--- src/rtl/riscv_pc_pkg.sv ---
// Shared types and helpers for the fetch-stage program-counter generator.
//   - pc_state_e    : halt/resume FSM states
//   - redir_kind_e  : encoding of the redir_kind input
//   - align_mask()  : mask of target LSBs that must be zero for an aligned fetch
package riscv_pc_pkg;

  typedef enum logic [1:0] {
    ST_BOOT  = 2'd0,
    ST_RUN   = 2'd1,
    ST_DRAIN = 2'd2,
    ST_HALT  = 2'd3
  } pc_state_e;

  typedef enum logic [1:0] {
    KIND_REL  = 2'd0,  // base + offset
    KIND_JALR = 2'd1,  // (base + offset) with bit 0 cleared
    KIND_ABS  = 2'd2,  // base
    KIND_RSVD = 2'd3   // ignored
  } redir_kind_e;

  // Widest address the mask helper supports.
  localparam int unsigned MAX_ADDR_W = 64;

  // Low 'lsb' bits set; callers truncate to their own address width.
  function automatic logic [MAX_ADDR_W-1:0] align_mask(input int unsigned lsb);
    return (MAX_ADDR_W'(1) << lsb) - MAX_ADDR_W'(1);
  endfunction

endpackage

--- src/rtl/riscv_pc_target.sv ---
// Combinational redirect-target calculator.
// Ports:
//   kind_i        redirect kind (REL / JALR / ABS / RSVD)
//   base_i        base address
//   offset_i      sign-extended byte offset
//   target_o      computed target, modulo 2^ADDR_W
//   misaligned_o  target has a nonzero bit among its ALIGN_LSB low bits
//   kind_valid_o  kind is not the reserved code
module riscv_pc_target
  import riscv_pc_pkg::*;
#(
  parameter int unsigned ADDR_W    = 32,
  parameter int unsigned ALIGN_LSB = 2
) (
  input  logic [1:0]        kind_i,
  input  logic [ADDR_W-1:0] base_i,
  input  logic [ADDR_W-1:0] offset_i,
  output logic [ADDR_W-1:0] target_o,
  output logic              misaligned_o,
  output logic              kind_valid_o
);

  localparam logic [ADDR_W-1:0] ALIGN_MASK = ADDR_W'(align_mask(ALIGN_LSB));

  logic [ADDR_W-1:0] sum;

  assign sum = base_i + offset_i;

  always_comb begin
    target_o     = base_i;
    kind_valid_o = 1'b1;
    case (kind_i)
      KIND_REL:  target_o = sum;
      KIND_JALR: target_o = sum & ~ADDR_W'(1);
      KIND_ABS:  target_o = base_i;
      default:   kind_valid_o = 1'b0;
    endcase
  end

  // A reserved kind never reports misalignment; it is simply ignored.
  assign misaligned_o = kind_valid_o && ((target_o & ALIGN_MASK) != '0);

endmodule

--- src/rtl/riscv_pc_gen.sv ---
// Fetch-stage program-counter generator.
// Ports:
//   clk, rst_n       clock, asynchronous active-low reset
//   pc_o             current byte fetch address
//   pc_valid_o       pc_o is presented to fetch
//   pc_ready_i       fetch accepts pc_o this cycle
//   redir_valid_i    redirect request pulse
//   redir_kind_i     0=REL, 1=JALR, 2=ABS, 3=reserved
//   redir_base_i     redirect base address
//   redir_offset_i   redirect byte offset (sign-extended)
//   halt_req_i       stop fetching
//   resume_req_i     restart fetching (only honoured while halted)
//   halted_o         FSM is in HALT
//   misalign_err_o   one-cycle pulse after a misaligned redirect
//   misalign_addr_o  last misaligned target, held until the next error
module riscv_pc_gen
  import riscv_pc_pkg::*;
#(
  parameter int unsigned       ADDR_W       = 32,
  parameter logic [ADDR_W-1:0] RESET_VECTOR = '0,
  parameter int unsigned       INC          = 4,
  parameter int unsigned       ALIGN_LSB    = 2
) (
  input  logic              clk,
  input  logic              rst_n,
  output logic [ADDR_W-1:0] pc_o,
  output logic              pc_valid_o,
  input  logic              pc_ready_i,
  input  logic              redir_valid_i,
  input  logic [1:0]        redir_kind_i,
  input  logic [ADDR_W-1:0] redir_base_i,
  input  logic [ADDR_W-1:0] redir_offset_i,
  input  logic              halt_req_i,
  input  logic              resume_req_i,
  output logic              halted_o,
  output logic              misalign_err_o,
  output logic [ADDR_W-1:0] misalign_addr_o
);

  pc_state_e         state_q, state_d;
  logic [ADDR_W-1:0] pc_q, pc_d;
  logic              pend_valid_q, pend_valid_d;
  logic [ADDR_W-1:0] pend_addr_q, pend_addr_d;
  logic              err_q, err_d;
  logic [ADDR_W-1:0] err_addr_q, err_addr_d;

  logic [ADDR_W-1:0] target;
  logic              misaligned;
  logic              kind_valid;
  logic              handshake;
  logic              redir_live;
  logic              redir_ok;
  logic              redir_bad;
  logic              resume_now;
  logic [ADDR_W-1:0] next_pc;

  riscv_pc_target #(
    .ADDR_W    (ADDR_W),
    .ALIGN_LSB (ALIGN_LSB)
  ) u_target (
    .kind_i       (redir_kind_i),
    .base_i       (redir_base_i),
    .offset_i     (redir_offset_i),
    .target_o     (target),
    .misaligned_o (misaligned),
    .kind_valid_o (kind_valid)
  );

  assign pc_valid_o = (state_q == ST_RUN) || (state_q == ST_DRAIN);
  assign handshake  = pc_valid_o && pc_ready_i;

  // Redirects are only meaningful once out of BOOT.
  assign redir_live = redir_valid_i && kind_valid && (state_q != ST_BOOT);
  assign redir_ok   = redir_live && !misaligned;
  assign redir_bad  = redir_live && misaligned;
  assign resume_now = (state_q == ST_HALT) && resume_req_i;

  // Same-cycle redirect beats the buffered one, which beats sequential flow.
  assign next_pc = redir_ok     ? target      :
                   pend_valid_q ? pend_addr_q :
                                  pc_q + ADDR_W'(INC);

  always_comb begin
    state_d      = state_q;
    pc_d         = pc_q;
    pend_valid_d = pend_valid_q;
    pend_addr_d  = pend_addr_q;
    err_d        = redir_bad;
    err_addr_d   = redir_bad ? target : err_addr_q;

    if (handshake) begin
      // Accepted pc advances; any redirect or buffered target is consumed.
      pc_d         = next_pc;
      pend_valid_d = 1'b0;
    end else if (resume_now && (redir_ok || pend_valid_q)) begin
      // The halted pc was never fetched, so it is only replaced when a
      // redirect is waiting; otherwise fetch restarts where it stopped.
      pc_d         = redir_ok ? target : pend_addr_q;
      pend_valid_d = 1'b0;
    end else if (redir_ok) begin
      // Presented pc must stay stable; remember the redirect for later.
      pend_valid_d = 1'b1;
      pend_addr_d  = target;
    end

    case (state_q)
      ST_BOOT:  state_d = ST_RUN;
      ST_RUN: begin
        if (halt_req_i) state_d = handshake ? ST_HALT : ST_DRAIN;
      end
      ST_DRAIN: begin
        if (handshake) state_d = ST_HALT;
      end
      ST_HALT: begin
        if (resume_req_i) state_d = ST_RUN;
      end
      default:  state_d = ST_BOOT;
    endcase
  end

  always_ff @(posedge clk or negedge rst_n) begin
    if (!rst_n) begin
      state_q      <= ST_BOOT;
      pc_q         <= RESET_VECTOR;
      pend_valid_q <= 1'b0;
      pend_addr_q  <= '0;
      err_q        <= 1'b0;
      err_addr_q   <= '0;
    end else begin
      state_q      <= state_d;
      pc_q         <= pc_d;
      pend_valid_q <= pend_valid_d;
      pend_addr_q  <= pend_addr_d;
      err_q        <= err_d;
      err_addr_q   <= err_addr_d;
    end
  end

  assign pc_o            = pc_q;
  assign halted_o        = (state_q == ST_HALT);
  assign misalign_err_o  = err_q;
  assign misalign_addr_o = err_addr_q;

endmodule

--- config.mk ---
export PLATFORM = asap7
export DESIGN_NAME = riscv_pc_gen
export DESIGN_NICKNAME = d
export VERILOG_FILES = /design/src/rtl/riscv_pc_pkg.sv /design/src/rtl/riscv_pc_target.sv /design/src/rtl/riscv_pc_gen.sv
export SDC_FILE = /design/constraint.sdc
export NUM_CORES = 1
export LEC_CHECK = 0
export BUFFER_PORTS_ARGS = -buffer_cell BUFx4_ASAP7_75t_R
export CORE_ASPECT_RATIO = 0.7
export CORE_MARGIN = 1.5
export CORE_UTILIZATION = 52
export CORNER = BC
export DETAILED_ROUTE_END_ITERATION = 8
export HOLD_SLACK_MARGIN = 6.0
export MAX_ROUTING_LAYER = M5
export PLACE_DENSITY = 0.75
export SYNTH_ARGS = -nofsm -noshare
export SYNTH_HDL_FRONTEND = slang
export SYNTH_SLANG_ARGS = --single-unit
export TNS_END_PERCENT = 100
--- constraint.sdc ---
# times in ps, capacitances in fF
create_clock -name clk -period 730 [get_ports clk]
set_clock_uncertainty 10 [all_clocks]
set_input_delay 109.5 -clock clk [delete_from_list [all_inputs] [get_ports clk]]
set_output_delay 109.5 -clock clk [all_outputs]
set_load 0.5 [all_outputs]
==> results of run 1 <==
-- Yosys cell counts, drive strengths merged, types with 3 or more instances --
master,count
OA211,33
AOI211,7
XOR2,44
BUF,50
OA22,4
DFFASRHQN,100
MAJ,26
AO32,3
OR2,40
AOI221,9
OR3,30
AOI21,43
NOR2,31
NAND2,57
AND4,10
AND3,39
AO22,3
AO221,21
OA222,3
AND2,90
AO21,76
NAND3,4
INV,88
OAI21,15
XNOR2,39
OA21,56
OR4,13
AO31,5
-- kinds of logic (layout without fill, tap and decap cells) --
kind of cell,Yosys count,count (layout)
AND/OR/NAND/NOR,319,319
other,1,100
adder cells (fa/ha/maj),27,27
flip-flops,100,100
AO/OA/AOI/OAI,285,285
buffers and inverters,138,247
XOR/XNOR,83,83
-- state kept, by name, summed over array words and instances (netlist names) --
name / flops
state_q: 2
pend_valid_q: 1
misalign_err_o: 1
pc_o: 32
misalign_addr_o: 32
pend_addr_q: 32
-- worst paths after layout --
check / to / slack (ps) / startpoint
max: pc_o[16] / 260 / redir_kind_i[1]
min: pc_o[1] / 29 / pc_o[1]
max reg2reg: pc_o[16] / 324 / state_q[1]
min reg2reg: pc_o[1] / 29 / pc_o[1]
max in group asynchronous: pend_addr_q[4] / 560 / rst_n
min in group asynchronous: pend_addr_q[31] / 62 / rst_n
-- power by group through the flow --
stage	sequential (W)	combinational (W)	clock (W)
floorplan	0.000398	0.000477	0
global placement	0.000412	0.000631	0
detailed placement	0.000413	0.000637	0
CTS	0.000407	0.000639	0.000138
global route	0.000413	0.000666	0.000144
finish	0.000409	0.000638	0.000138
-- metrics by stage --
| stage | worst slack, ps | utilization | hold WS, ps |
|---|---|---|---|
| floorplan | 345 | - | 27.1 |
| global placement | 230 | 0.608 | 28.9 |
| detailed placement | 221 | 0.608 | 29.0 |
| CTS | 273 | 0.617 | 29.0 |
| global route | 252 | 0.617 | 30.4 |
| finish | 260 | 0.617 | 29.0 |
-- layout make-up --
type / instances / area (um2)
timing repair buffer: 143 / 14.5
multi-input combinational: 714 / 79.1
clock inverter: 2 / 0.146
sequential: 100 / 37.9
tie: 100 / 4.37
fill: 1295 / 89.9
tap: 94 / 2.74
inverter: 88 / 3.85
clock buffer: 14 / 1.91
-- per-layer routing --
metal,wire length (um),track usage,up-vias
M3,1300,0.185,813
M2,1260,0.290,5467
M5,104,0.0211,0
M7,0,-,-
M4,488,0.0436,96
M6,0,-,0
M1,-,-,3604
==> metrics.txt, run 1 <==
1st-iter DRT viols 310; Post-CTS Setup Inserts 0; Mapped Cells 953; placed cell areas 142 um2; sw frac 0.358; worst skew pair latency 51 ps; WP depth 11; commonest cells after routing, fill and taps aside BUFx4, DFFASRHQNx1, TIEHIx1, AND2x2, INVx1; worst r2r path cells 9; vias 9,980; RSZ-0062 raised after global routing no; Max-cap violations 0; final critical-path share of the clock period 0.644; Die Y-Extent 16.0 um; maximum VDD drop 2350 uV; core box area 234 um2; Layout area overhead 15.9%; fin. max-slew vios 0; Crit Path Category input port to flop; Switching Power 0.000424 W; Critical Path End Type flop; final wirelength 3160 um; global-route wire length before repair 4710 um; Main synth FF type DFFASRHQNx1; commonest non-fill, non-tap cell in the layout BUFx4; top cell type by total area after synthesis DFFASRHQNx1; DIE WIDTH 21.5 um; simple-gate area share of the yosys netlist 0.231; cell repeated most along the worst path AO21x1; register area share after synthesis 0.304; combinational fraction of design power 0.539; delay of the slowest critical-path stage 86 ps; largest family of logic cells by synthesized area compound AO/OA/AOI/OAI gates; CP max stage cell NOR2x1; # DRC 0; diode count 0; IO Pins 139; die area 343 um2; PD cells 8200 nW/um2; Reg clk slew, reported paths 21 ps; drt pass-1 iters 4; worst min-delay path class flop to flop; TritonCTS Buffers 9; post-placement cell count 1,239; headroom to the max-slew limit 0.0579; Final Non-Filler Cells 1,255; I/O Buffers 138; achievable frequency 2130 MHz; antenna-violating nets left 0; largest net degree at the start of global routing 101; crit path cell chain BUFx4, INVx1, BUFx3, OR2x2, AO21x1, AO21x1, AOI211x1, NOR2x1, OA21x2, AO21x1, AO21x1; grt total ovfl 0; CP arrival 498 ps; Post-CTS Hold Buffers 0; vias per std cell 7.95; Synth top area share 0.304; gr usage total 0.143; DR WL/cell 2.51 um; crit start category input port; synthesized cell area 125 um2; register bit total from synthesis 100; Clock Path Buffers 2; Compound-Gate Fraction of Synth Area 0.267; post_cts resized 0; layout net count 1,229; clock share of power 0.117; CP Buf/Inv Count 3; Pwr Total 0.00118 W; design area 145 um2; Cell Rows 47; crit path time final 470 ps; top post-synthesis cells by area DFFASRHQNx1, AND2x2, XOR2x2; status finished, final reports clean; gpl congestion 0.689; TNS Setup 0 ps; Worst path top cell family by delay compound AO/OA/AOI/OAI gates; CP max FO 26; share of layout cells above drive strength 1 0.434; CTS tree built; Hold Fails Final Rpt 0; worst hold path depth 1; root buffer cell BUFx4; yosys synthesis warning count 1; synth unique cells 44; P_int 0.000760 W; xor/xnor share of the synthesized area 0.107; hpwl dp 2510 um; Flop pwr share 0.345; adder and majority gate portion of the synthesized area 0.0290; Num Clock Sinks 100; Post-synth ARST share 1.00; Syn Area/Cell 0.131 um2; slew of the pin with the lowest slew margin 301 ps; vias in the first global route 8,561; final setup fails 0; worst endpoint required time 757 ps; H-tree levels 3; Leakage 86.6 nW; Starting Density 0.532
Power figures use the tool's default switching activity.
==> run 2: changes to the inputs <==
--- a/config.mk
+++ b/config.mk
@@ -13,7 +13,7 @@
 export DETAILED_ROUTE_END_ITERATION = 8
 export HOLD_SLACK_MARGIN = 6.0
 export MAX_ROUTING_LAYER = M5
-export PLACE_DENSITY = 0.75
+export PLACE_DENSITY = 0.78
 export SYNTH_ARGS = -nofsm -noshare
 export SYNTH_HDL_FRONTEND = slang
 export SYNTH_SLANG_ARGS = --single-unit
==> constraint.sdc (replaced) <==
# times in ps, capacitances in fF
create_clock -name clk -period 386 [get_ports clk]
set_clock_uncertainty 10 [all_clocks]
set_input_delay 57.9 -clock clk [delete_from_list [all_inputs] [get_ports clk]]
set_output_delay 57.9 -clock clk [all_outputs]
set_load 0.5 [all_outputs]
==> run 2 against run 1 <==
Effect of this change: routed wire length down 2.2%; sequential share of layout area is 0.29 points lower; die area is the same; clock power up 81%; core utilization increased by 0.69 points; global-route usage down 0.23 points; final cell count is 0.96% higher; cell area rose by 1.1%; register-to-register slack got worse by 270 ps; first-iteration DRC count shrank 15%; non-clock buffer count increased by 12.
==> metrics.txt, run 2 (synthesis results as in run 1) <==
TritonCTS Buffers 9; RSZ-0062 raised after global routing no; status finished, final reports clean; FF-to-FF setup slack 55 ps; worst endpoint required time 415 ps; worst min-delay path class input port to async pin; CP arrival 360 ps; Final Non-Filler Cells 1,267; slew of the pin with the lowest slew margin 258 ps; Crit Path Category flop to flop; grt total ovfl 0; Flop pwr share 0.347; Critical Path End Type flop; 1st-iter DRT viols 265; worst reg2reg endpoint pc_o[30]; worst skew pair latency 53 ps; root buffer cell BUFx4; post_cts resized 0; top layer in use M5; core box area 234 um2; CP max FO 7; vias in the first global route 8,596; antenna-violating nets left 0; gpl congestion 0.680; largest net degree at the start of global routing 101; global-route wire length before repair 4650 um; die area 343 um2; Leakage 87.8 nW; layout net count 1,241; crit start category flop; DR WL M3 1320 um; Reg clk slew, reported paths 24 ps; final wirelength 3090 um; crit path time final 331 ps; DIE WIDTH 21.5 um; commonest cells after routing, fill and taps aside BUFx4, DFFASRHQNx1, TIEHIx1, AND2x2, INVx1; M2 Wirelength 1240 um; combinational fraction of design power 0.542; WL M4 419 um; DR WL/cell 2.43 um; commonest non-fill, non-tap cell in the layout BUFx4; worst r2r path cells 9; Cell Rows 47; Switching Power 0.000831 W; # DRC 0; diode count 0; P_int 0.00141 W; Post-CTS Setup Inserts 0; Post-CTS Hold Buffers 0; fin. max-slew vios 0; headroom to the max-slew limit 0.193; TNS Setup 0 ps; Layout area overhead 17.2%; PD cells 15,300 nW/um2; I/O Buffers 138; Max-cap violations 0; final setup fails 0; IO Pins 139; Die Y-Extent 16.0 um; sw frac 0.371; maximum VDD drop 4890 uV; final critical-path share of the clock period 0.857; CTS tree built; r2r startpoint pc_o[3]; share of layout cells above drive strength 1 0.440; Num Clock Sinks 100; Starting Density 0.532; H-tree levels 3; Hold Fails Final Rpt 0; achievable frequency 3020 MHz; Clock Path Buffers 2; clock share of power 0.112; drt pass-1 iters 4; vias per std cell 7.91; post-placement cell count 1,251; gr usage total 0.140; vias 10,000; hpwl dp 2510 um
[run 2: changes by cell type in the layout (fill, tap and decap cells not counted), sizes merged]
cell	change
BUF	+8
CKINVDC	+3
INV	+1
[run 2: cell type report]
type	count	area, um2
tie cells	100	4.37
repair buffers	155	15.7
inverters	88	3.85
well taps	94	2.74
clock buffers	10	1.15
fillers	1279	88.2
flip-flops and latches	100	37.9
multi-input cells	714	79.1
clock inverters	6	1.36
[run 2: per-stage QoR]
stage               cell area (um2)  hold WS (ps)  setup slack, ps   util  total power [W]
floorplan                       129          27.1             52.2      -          0.00165
finish                          146          13.4             55.1  0.623          0.00224
CTS                             146          12.6             57.9  0.623          0.00224
global route                    146          10.5             45.8  0.623          0.00231
global placement                144          29.0             33.3  0.613          0.00198
detailed placement              144          29.4             27.7  0.613          0.00200
[run 2: critical path: stages, from the launching register on]
cell	delay, ps
DFFASRHQNx1	61
OR5x1	52
OR3x1	44
OR4x2	43
OR3x2	33
OAI21x1	10
AND3x1	18
INVx1	5
OA211x2	27
AOI221x1	10
[run 2: power by group through the flow]
stage               clock [W]  combinational [W]  sequential [W]
floorplan                   0           0.000902        0.000752
global placement            0            0.00120        0.000783
detailed placement          0            0.00121        0.000785
CTS                  0.000249            0.00122        0.000773
global route         0.000260            0.00127        0.000785
finish               0.000250            0.00121        0.000776
[run 2: worst max path at each step]
stage / startpoint / endpoint / slack (ps) / cells past startpoint
after CTS: pc_o[3] / pc_o[30] / 58 / 9
after floorplan: redir_base_i[0] / pc_o[9] / 52 / 13
final: pc_o[3] / pc_o[30] / 55 / 9
after global placement: redir_offset_i[0] / pc_o[9] / 33 / 12
after detailed placement: redir_offset_i[0] / pc_o[9] / 28 / 12
after global routing: pc_o[3] / pc_o[30] / 46 / 9
[run 2: metal layers]
metal | GRT usage | vias up
M7 | - | -
M6 | - | 0
M5 | 0.0227 | 0
M4 | 0.0263 | 92
M3 | 0.189 | 813
M2 | 0.291 | 5485
M1 | - | 3629
==> run 3: changes to the inputs <==
--- a/config.mk
+++ b/config.mk
@@ -13,7 +13,7 @@
 export DETAILED_ROUTE_END_ITERATION = 8
 export HOLD_SLACK_MARGIN = 6.0
 export MAX_ROUTING_LAYER = M5
-export PLACE_DENSITY = 0.78
+export PLACE_DENSITY = 0.83
 export SYNTH_ARGS = -nofsm -noshare
 export SYNTH_HDL_FRONTEND = slang
 export SYNTH_SLANG_ARGS = --single-unit
==> run 3 against run 2 <==
Effect of this change: combinational power about the same; total power down 1.8%; largest cell class unchanged; cell area decreased by 0.84%; final cell count down 0.55%; non-clock buffer count shrank 6; sequential power hardly changed; global-route usage decreased by 0.31 points; core utilization is 0.52 points lower; first-iteration DRC count decreased by 3.4%; setup slack lost 4.2 ps; routed wire length down 1.8%.
==> metrics.txt, run 3 (synthesis results as in run 1) <==
RSZ-0062 raised after global routing no; sw frac 0.367; Critical Path End Type flop; grt total ovfl 0; Cell Rows 47; antenna-violating nets left 0; worst skew pair latency 51 ps; slew of the pin with the lowest slew margin 213 ps; vias 9,983; worst hold slack 15.3 ps; fin. max-slew vios 0; IO Pins 139; achievable frequency 2980 MHz; FF-to-FF setup slack 51 ps; commonest cells after routing, fill and taps aside BUFx4, DFFASRHQNx1, TIEHIx1, AND2x2, INVx1; Reg clk slew, reported paths 23 ps; layout net count 1,235; TritonCTS Buffers 9; Multi-input gate area 79.1 um2; root buffer cell BUFx4; Starting Density 0.532; DR WL/cell 2.40 um; CTS tree built; share of layout cells above drive strength 1 0.437; Hold Fails Final Rpt 0; Final Non-Filler Cells 1,260; M2 Wirelength 1180 um; Clock Path Buffers 2; post_cts resized 0; P_int 0.00139 W; Pwr Total 0.00220 W; DR WL M3 1340 um; final setup fails 0; WL M4 402 um; H-tree levels 3; gr usage total 0.137; Max-cap violations 0; commonest non-fill, non-tap cell in the layout BUFx4; Flop pwr share 0.352; final core occ 0.618; worst hold path depth 2; headroom to the max-slew limit 0.334; final critical-path share of the clock period 0.868; CP max FO 7; Fill cells 1,270; CP arrival 361 ps; vias in the first global route 8,621; 1st-iter DRT viols 256; Switching Power 0.000807 W; clock share of power 0.100; worst r2r path cells 9; diode count 0; hpwl dp 2410 um; Crit Path Category flop to flop; largest net degree at the start of global routing 101; Die Y-Extent 16.0 um; crit path time final 335 ps; crit start category flop; Layout area overhead 16.2%; Post-CTS Hold Buffers 0; FF/Latch Area 37.9 um2; drt pass-1 iters 4; status finished, final reports clean; TNS Setup 0 ps; PD cells 15,200 nW/um2; worst min-delay path class input port to flop; Num Clock Sinks 100; post-placement cell count 1,245; combinational fraction of design power 0.548; Post-CTS Setup Inserts 0; DIE WIDTH 21.5 um; # DRC 0; vias per std cell 7.92; worst endpoint required time 412 ps; final wirelength 3030 um; I/O Buffers 138; global-route wire length before repair 4590 um; die area 343 um2; core box area 234 um2; Leakage 87.3 nW; maximum VDD drop 4550 uV; gpl congestion 0.627
-- run 3: area by class of cell --
class / instances / area share
clock buffers: 11 / 0.00805
clock inverters: 4 / 0.00282
inverters: 88 / 0.0266
multi-input cells: 714 / 0.546
flip-flops and latches: 100 / 0.262
well taps: 94 / 0.0189
tie cells: 100 / 0.0302
repair buffers: 149 / 0.106
-- run 3: final timing paths --
check,from,end
min reg2reg,pend_addr_q[4],pend_addr_q[4]
min in group asynchronous,rst_n,pc_o[6]
min,pc_ready_i,state_q[0]
max,pc_o[3],pc_o[30]
max in group asynchronous,rst_n,pend_addr_q[17]
max reg2reg,pc_o[3],pc_o[30]
-- run 3: metal layers --
layer	global-route usage	up-vias	part of all wire
M4	0.0217	118	0.13
M6	-	0	0
M5	0.0249	0	0.036
M2	0.275	5417	0.39
M3	0.194	833	0.44
M7	-	-	0
M1	-	3615	-
-- run 3: metrics by stage --
step / cell area (um2) / setup WS, ps
6_report: 145 / 50.8
5_1_grt: 145 / 44.9
4_1_cts: 145 / 52.0
3_5_place_dp: 143 / 16.0
3_3_place_gp: 143 / 25.0
2_1_floorplan: 129 / 52.2
-- run 3: power by group through the flow --
stage / logic (W) / registers (W) / clock network [W]
after CTS: 0.00121 / 0.000772 / 0.000219
after floorplan: 0.000902 / 0.000752 / 0
after global placement: 0.00119 / 0.000782 / 0
after detailed placement: 0.00120 / 0.000783 / 0
final: 0.00120 / 0.000775 / 0.000219
after global routing: 0.00125 / 0.000783 / 0.000230
-- run 3: critical path: stages, from the launching register on --
cell	delay, ps
DFFASRHQNx1	62
OR5x1	53
OR3x1	43
OR4x2	43
OR3x2	33
OAI21x1	10
AND3x1	18
INVx1	5
OA211x2	27
AOI221x1	11
